$ cat src/rtl/freq_meter_pkg.sv
// Shared definitions for the frequency meter: FSM states and
// arithmetic constants common to the gate and calculation blocks.
package freq_meter_pkg;

  typedef enum logic [1:0] {
    IDLE,
    MUL,
    DIV,
    DONE
  } state_e;

  localparam int unsigned CLK_FREQ_HZ_DEF = 100_000_000;
  localparam int unsigned DIV_ITER        = 64;
  localparam int unsigned ITER_W          = $clog2(DIV_ITER);

endpackage

$ cat src/rtl/udiv_seq.sv
// 64-by-32 sequential restoring divider, one quotient bit per cycle.
// The start cycle performs iteration 0, so done_o marks the final step.
module udiv_seq
  import freq_meter_pkg::*;
(
  input  logic        clk_i,
  input  logic        rst_ni,
  input  logic        start_i,
  input  logic [63:0] dividend_i,
  input  logic [31:0] divisor_i,
  output logic        done_o,
  output logic [63:0] quot_o,
  output logic [31:0] rem_o
);

  logic              run_q;
  logic [ITER_W-1:0] cnt_q;
  logic [63:0]       num_q, num_d;
  logic [63:0]       quo_q, quo_d;
  logic [31:0]       rem_q, rem_d;

  logic [63:0] num_src;
  logic [63:0] quo_src;
  logic [31:0] rem_src;
  logic [32:0] trial;
  logic [32:0] diff;
  logic        ge;
  logic        step;

  always_comb begin
    num_src = start_i ? dividend_i : num_q;
    quo_src = start_i ? 64'd0 : quo_q;
    rem_src = start_i ? 32'd0 : rem_q;
    trial   = {rem_src, num_src[63]};
    diff    = trial - {1'b0, divisor_i};
    ge      = trial >= {1'b0, divisor_i};
    // A non-restored trial is below the divisor, so bit 32 is zero.
    rem_d   = ge ? diff[31:0] : trial[31:0];
    num_d   = {num_src[62:0], 1'b0};
    quo_d   = {quo_src[62:0], ge};
    step    = start_i | run_q;
  end

  always_ff @(posedge clk_i or negedge rst_ni) begin
    if (!rst_ni) begin
      run_q <= 1'b0;
      cnt_q <= '0;
      num_q <= '0;
      quo_q <= '0;
      rem_q <= '0;
    end else begin
      if (step) begin
        num_q <= num_d;
        quo_q <= quo_d;
        rem_q <= rem_d;
      end
      if (start_i) begin
        run_q <= 1'b1;
        cnt_q <= ITER_W'(1);
      end else if (run_q) begin
        cnt_q <= cnt_q + ITER_W'(1);
        if (done_o)
          run_q <= 1'b0;
      end
    end
  end

  assign done_o = run_q && (cnt_q == ITER_W'(DIV_ITER - 1));
  assign quot_o = quo_q;
  assign rem_o  = rem_q;

endmodule

$ cat src/rtl/freq_calc.sv
// Converts equal-precision gate counts into a rounded frequency in Hz,
// freq = round(cnt_x * CLK_FREQ_HZ / cnt_s), with saturation.
module freq_calc
  import freq_meter_pkg::*;
#(
  parameter int unsigned CLK_FREQ_HZ = CLK_FREQ_HZ_DEF,
  parameter int unsigned OUT_W       = 32
) (
  input  logic             clk_100M,
  input  logic             rst_n,
  input  logic             meas_gate,
  input  logic [31:0]      cnt_s,
  input  logic [31:0]      cnt_x,
  output logic             busy,
  output logic             freq_valid,
  output logic [OUT_W-1:0] freq_hz,
  output logic             err_zero,
  output logic             overflow,
  output logic             dropped
);

  localparam logic [63:0] CLK64 = 64'(CLK_FREQ_HZ);
  localparam logic [64:0] SAT   = (65'd1 << OUT_W) - 65'd1;

  state_e           state_q;
  logic             gate_pre_q;
  logic [31:0]      cs_q, cx_q;
  logic [63:0]      num_q;
  logic             start_q;
  logic             busy_q;
  logic             valid_q;
  logic [OUT_W-1:0] freq_q;
  logic             err_zero_q;
  logic             overflow_q;
  logic             dropped_q;

  logic        fall;
  logic        div_done;
  logic [63:0] quot;
  logic [31:0] rem;
  logic        round_up;
  logic [64:0] q_r;
  logic        sat;

  udiv_seq u_div (
    .clk_i      (clk_100M),
    .rst_ni     (rst_n),
    .start_i    (start_q),
    .dividend_i (num_q),
    .divisor_i  (cs_q),
    .done_o     (div_done),
    .quot_o     (quot),
    .rem_o      (rem)
  );

  always_comb begin
    fall     = gate_pre_q & ~meas_gate;
    round_up = {1'b0, rem, 1'b0} >= {2'b00, cs_q};
    q_r      = {1'b0, quot} + 65'(round_up);
    sat      = q_r > SAT;
  end

  always_ff @(posedge clk_100M or negedge rst_n) begin
    if (!rst_n) begin
      state_q    <= IDLE;
      gate_pre_q <= 1'b0;
      cs_q       <= '0;
      cx_q       <= '0;
      num_q      <= '0;
      start_q    <= 1'b0;
      busy_q     <= 1'b0;
      valid_q    <= 1'b0;
      freq_q     <= '0;
      err_zero_q <= 1'b0;
      overflow_q <= 1'b0;
      dropped_q  <= 1'b0;
    end else begin
      gate_pre_q <= meas_gate;
      valid_q    <= 1'b0;
      start_q    <= 1'b0;
      dropped_q  <= fall && (state_q != IDLE);
      unique case (state_q)
        IDLE: begin
          if (fall) begin
            cs_q <= cnt_s;
            cx_q <= cnt_x;
            // Zero divisor reports at once without entering the datapath.
            if (cnt_s == 32'd0) begin
              freq_q     <= '1;
              err_zero_q <= 1'b1;
              overflow_q <= 1'b0;
              valid_q    <= 1'b1;
            end else begin
              busy_q  <= 1'b1;
              state_q <= MUL;
            end
          end
        end
        MUL: begin
          num_q   <= 64'(cx_q) * CLK64;
          start_q <= 1'b1;
          state_q <= DIV;
        end
        DIV: begin
          if (div_done)
            state_q <= DONE;
        end
        DONE: begin
          err_zero_q <= 1'b0;
          overflow_q <= sat;
          freq_q     <= sat ? '1 : q_r[OUT_W-1:0];
          valid_q    <= 1'b1;
          busy_q     <= 1'b0;
          state_q    <= IDLE;
        end
        default: state_q <= IDLE;
      endcase
    end
  end

  assign busy       = busy_q;
  assign freq_valid = valid_q;
  assign freq_hz    = freq_q;
  assign err_zero   = err_zero_q;
  assign overflow   = overflow_q;
  assign dropped    = dropped_q;

endmodule

$ cat config.mk
export PLATFORM = ihp-sg13g2
export DESIGN_NAME = freq_calc
export DESIGN_NICKNAME = d
export VERILOG_FILES = /design/src/rtl/freq_meter_pkg.sv /design/src/rtl/udiv_seq.sv /design/src/rtl/freq_calc.sv
export SDC_FILE = /design/constraint.sdc
export NUM_CORES = 2
export LEC_CHECK = 0
export BUFFER_PORTS_ARGS = -buffer_cell sg13g2_buf_2
export CAP_MARGIN = 20
export CORE_UTILIZATION = 30
export DETAILED_ROUTE_END_ITERATION = 8
export GPL_TIMING_DRIVEN = 0
export PLACE_DENSITY_LB_ADDON = 0.15
export SYNTH_ARGS = -nofsm -noshare
export SYNTH_HDL_FRONTEND = slang
export SYNTH_SLANG_ARGS = --single-unit
$ cat constraint.sdc
create_clock -name clk_100M -period 4.1 [get_ports clk_100M]
set_input_delay 0.41 -clock clk_100M [delete_from_list [all_inputs] [get_ports clk_100M]]
set_output_delay 0.41 -clock clk_100M [all_outputs]
set_load 0.02 [all_outputs]
# Word level (Yosys, flattened, before mapping)
# Index checks and enable logic that the tools add are counted.
# word_totals
regBits	322
word_cells	76
input_bits	67
# classes
n_addsub	3
bitwise_logic	3
n_mux	30
n_eq_ne	8
mul	1
reduce_logical	11
magnitude_cmp	3
# ops
cell	count
$mux W32	5
$ge A33 B32 Y1	2
$add A64 B1 Y65	1
$gt A65 B32 Y1 const B	1
$mux W64	1
$pmux W32 S2	1
$mux W63	1
$mul A32 B19 Y51 const B	1
$logic_not A32 Y1	1
$sub A32 B32 Y32	1
$mux W1	12
$mux W6	2
$reduce_and A3 Y1	3
$ne A2 B2 Y1 const B	4
$pmux W1 S2	4
$pmux W2 S4	1
$add A6 B1 Y6 const B	1
$eq A6 B6 Y1 const B	1
$mux W2	3
$reduce_bool A2 Y1	3
$eq A2 B2 Y1 const B	2
$eq A2 B1 Y1 const B	1
$logic_and A1 B1 Y1	2
$logic_not A2 Y1	1
4 further kinds	4

# Longest topological paths before layout
# depth
ltp_word	5
mapped_depth	32
mapped_depth_nobuf	24

# Cells and area by module
# Synthesis repeated with hierarchy kept, for this count alone.
# unflattened
hier_cells	5698
hier_area_um2	69748.4
# by_module_without_submodules
mod	seq_area_each_um2	cells_per_inst	area_per_inst_um2	n_inst
freq_calc	7642.3	4300	50103.1	1
udiv_seq	8132.1	1398	19645.3	1

# Worst setup path before layout
# Ideal clock, no wire load.
# synth_path
path_type	reg-to-reg
from	reg cx_q[8]
to	reg num_q[57]
setup_slack_ps	426
path_buffers	6
period_less_slack_ps	3674
arrival_ps	3546
stages_incl_launch_ff	31
path_cell_list	dfrbpq_1 > buf_4 > xnor2_1 > buf_1 > xnor2_1 > xnor2_1 > xnor2_1 > xnor2_1 > or3_1 > buf_1 > a21o_1 > buf_1 > and4_1 > nor4_1 > xor2_1 > buf_2 > mux2_1 > o21ai_1 > nand3b_1 > a21oi_2 > o21ai_1 > nand4_1 > buf_8 > a21oi_2 > o21ai_1 > a22oi_1 > nand2b_2 > o21ai_1 > a22oi_1 > xnor2_1 > o21ai_1
# synth_via
elab_chain_cells	1
# synth_rtl
element	line_no	source
start: declaration	freq_calc.sv:27	logic [31:0] cs_q, cx_q;
start signal: assignment	freq_calc.sv:86	cx_q <= cnt_x;
$mul A32 B19 Y51	freq_calc.sv:100	num_q <= 64'(cx_q) * CLK64;
end signal: assignment	freq_calc.sv:100	
end: declaration	freq_calc.sv:28	logic [63:0] num_q;
# No other way between the ends.
# A chain may end at the register's enable or synchronous reset.

# Worst setup path in the final report
# layout_path
from	reg cx_q[3]
to	reg num_q[31]
# The elaborated chain is that of the path after synthesis.

==> run metrics <==
H-tree depth 3; share of cells above drive strength 1 0.1170; Max-Cap Viols 0; number of tapcells 0; slowest cell on the critical path nor4_2; sequential power share 0.580; WS Path Type flop to flop; drt via density 6.377; internal power 5825 uW; highest-count cells in the layout ignoring fill and taps 1032 x buf_1, 686 x nand2_1, 542 x o21ai_1; first-pass GRT wire length 288100 um; nets 6262; endpoints failing hold 0; Via Count 39.50k; status complete, but fails checks; vias in the first global route 38.27k; crit path DAT 4.54 ns; minimum clock period 4.380 ns; class of the worst hold path input pin to flop; Antenna diodes 0; Crit Path Max Fanout 6; cell total after placement 5655; CTS tree built; Final ANT Viol Nets 0; commonest non-fill, non-tap cell in the layout buf_1; largest net degree at the start of global routing 9; sw power 1105 uW; die area 0.2443 mm^2; Synth Register Bits 314; P&R area growth vs syn 21.07%; Post-Synthesis Cell Area 0.06328 mm^2; Syn Nets 5280; Root Buffer buf_16; Port Buf Inserts 103; 1st-pass router iterations 5; period utilization 1.068; Worst-Skew Late Latency 0.30 ns; Most common cell on crit path buf_1; Sw Ratio 0.1593; Die Span Y 494.3 um; drt initial violations 2810; Clk network pwr share 0.407; DP Wirelength 157900 um; FMAX 0.2283 GHz; hold depth 1; routability cong. 0.4946; dpl cell area 0.06667 mm^2; Req. time, crit path 4.26 ns; DRC Markers 0; Synth cell types 36; Slew Limit Fails 0; endpoint class of the critical path flop; routed wire length 198500 um; I/O pins 104; cells after synthesis 5213; CTS buffer count 49; std cell rows 121; Initial Util 0.3015; worst slack, placed -1.695 ns; Worst Clk Skew 0.02017 ns; Final Cell Area 0.07661 mm^2; PwrDens 90.57 mW/mm^2; GRT Residual Overflow 0; Core Box Area 0.2099 mm^2; initial antenna violation count 2; Least-Margin Pin Slew 0.7477 ns; average routed wire per standard cell 32.03 um; maximum vdd drop 6068 uV; failing checks negative setup slack; GRT Total Usage 0.1021; # clock sinks 314; Mean Syn Cell Area 12.14 um^2; cts hold-fix bufs 0; synth warn 1; # setup viols final 15; Critical Path Max Stage Delay 0.25 ns; sequential area share after synthesis 0.2431; Clock Path Buffers 3; final worst slack -0.2801 ns; slew margin rel. 0.7018; max-fanout violation count 0; CP Launch Type flop; RSZ-0062 raised after global routing true; Gate power share 0.013; final core occ 0.3650; Die Wd 494.3 um; fin cells 6195; path depth of the worst reg2reg path 41; P_leak 8.724 uW; Worst-path clk slew 0.03 ns
-- state kept, by name, indices dropped and copies added (netlist names) --
| register | cells |
|---|---|
| state_q | 2 |
| freq_hz | 32 |
| u_div.num_q | 55 |
| cx_q | 32 |
| gate_pre_q | 1 |
| u_div.quot_o | 64 |
| freq_valid | 1 |
| u_div.run_q | 1 |
| busy | 1 |
| err_zero | 1 |
| u_div.rem_o | 32 |
| start_q | 1 |
| num_q | 51 |
| overflow | 1 |
| dropped | 1 |
| cs_q | 32 |
| u_div.cnt_q | 6 |
-- routing by layer --
layer / GRT usage / vias to the layer above / wire (um)
Metal3: 0.1705 / 1475 / 90280
Metal2: 0.2378 / 18330 / 95910
Metal4: 0.005423 / 45 / 11710
Metal1: - / 19660 / -
Metal5: 0.0003336 / - / 550
-- metrics by stage --
stage	total power (uW)	hold WS [ns]	TNS (ns)
after floorplan	4061	0.2625	0
after global placement	4188	0.2727	-321.81
after detailed placement	4150	0.2746	-80.16
after CTS	6964	0.1140	-0.2816
after global routing	7098	0.08440	-15.30
final	6939	0.2099	-1.917
-- cell families (layout without fill, tap and decap cells) --
logic type	after synthesis	after routing	share of synthesized area
multiplexers	106	106	0.03071
AO/OA/AOI/OAI	1310	1310	0.2040
AND/OR/NAND/NOR	2039	2039	0.2700
buffers and inverters	738	1720	0.09027
XOR/XNOR	706	706	0.1620
flip-flops	314	314	0.2431
-- critical path: cells and delay by family, from the launching register on --
family | cells | cell delay, ns
buffers and inverters | 25 | 1.99
xor gates and xnor gates | 4 | 0.47
DFF | 1 | 0.19
AOI/OAI and AO/OA | 7 | 0.93
and+or+nand+nor | 5 | 0.64
-- Yosys cell counts, drive strengths merged --
cell type  count  area [um^2]
or4            6        87.09
buf          588         4890
and2         155         1406
nor2b        102        925.3
nand3b        20        254.0
nand3        145         1315
and3          28        355.6
nor2         433         3143
nor3          92        849.1
a22oi         97         1052
nor4          62        729.4
xor2         209         3034
a21oi        492         4507
and4          12        174.2
xnor2        497         7214
mux4           1        38.10
a21o          92         1168
or2           54        489.9
a221oi        87         1263
inv          150        821.9
mux2         105         1905
nand2b       129         1176
dfrbpq       314        15380
nand4         75        816.5
o21ai        542         4917
nand2        709         5146
or3           17        215.9
-- area by class of cell --
class / count / area (um^2)
flip-flops and latches: 314 / 15400
inverters: 150 / 856.4
multi-input cells: 4161 / 42990
plain buffers: 552 / 5512
repair buffers: 967 / 9575
clock inverters: 1 / 5.443
fillers: 13990 / 133300
clock buffers: 50 / 2268
-- path summary, 6_finish.rpt --
check / startpoint / to / slack [ns]
worst max-delay path: cx_q[3]$_DFFE_PN0P_ / num_q[31]$_DFFE_PN0P_ / -0.28
worst min-delay path: meas_gate / gate_pre_q$_DFF_PN0_ / 0.21
worst max register to register: cx_q[3]$_DFFE_PN0P_ / num_q[31]$_DFFE_PN0P_ / -0.28
worst min register to register: num_q[43]$_DFFE_PN0P_ / u_div.num_q[44]$_DFFE_PN0P_ / 0.27
max in group asynchronous: rst_n / num_q[27]$_DFFE_PN0P_ / 2.14
min in group asynchronous: rst_n / cx_q[28]$_DFFE_PN0P_ / 0.88
-- what timing repair did --
item | in CTS | in global routing
setup buffers | 442 | 125
pin swaps | 218 | 163
resized for setup | 512 | 137
setup endpoints to repair | 144 | 134
-- power groups by stage --
stage                     Clock (uW)  Combinational, uW  Sequential, uW
after global routing            2980                101            4020
after floorplan                    0               1.91            4060
after global placement             0               75.0            4110
after detailed placement           0               93.8            4060
after CTS                       2850               94.1            4020
final                           2820               90.3            4020
No activity file was read; power rests on OpenSTA's default activity.
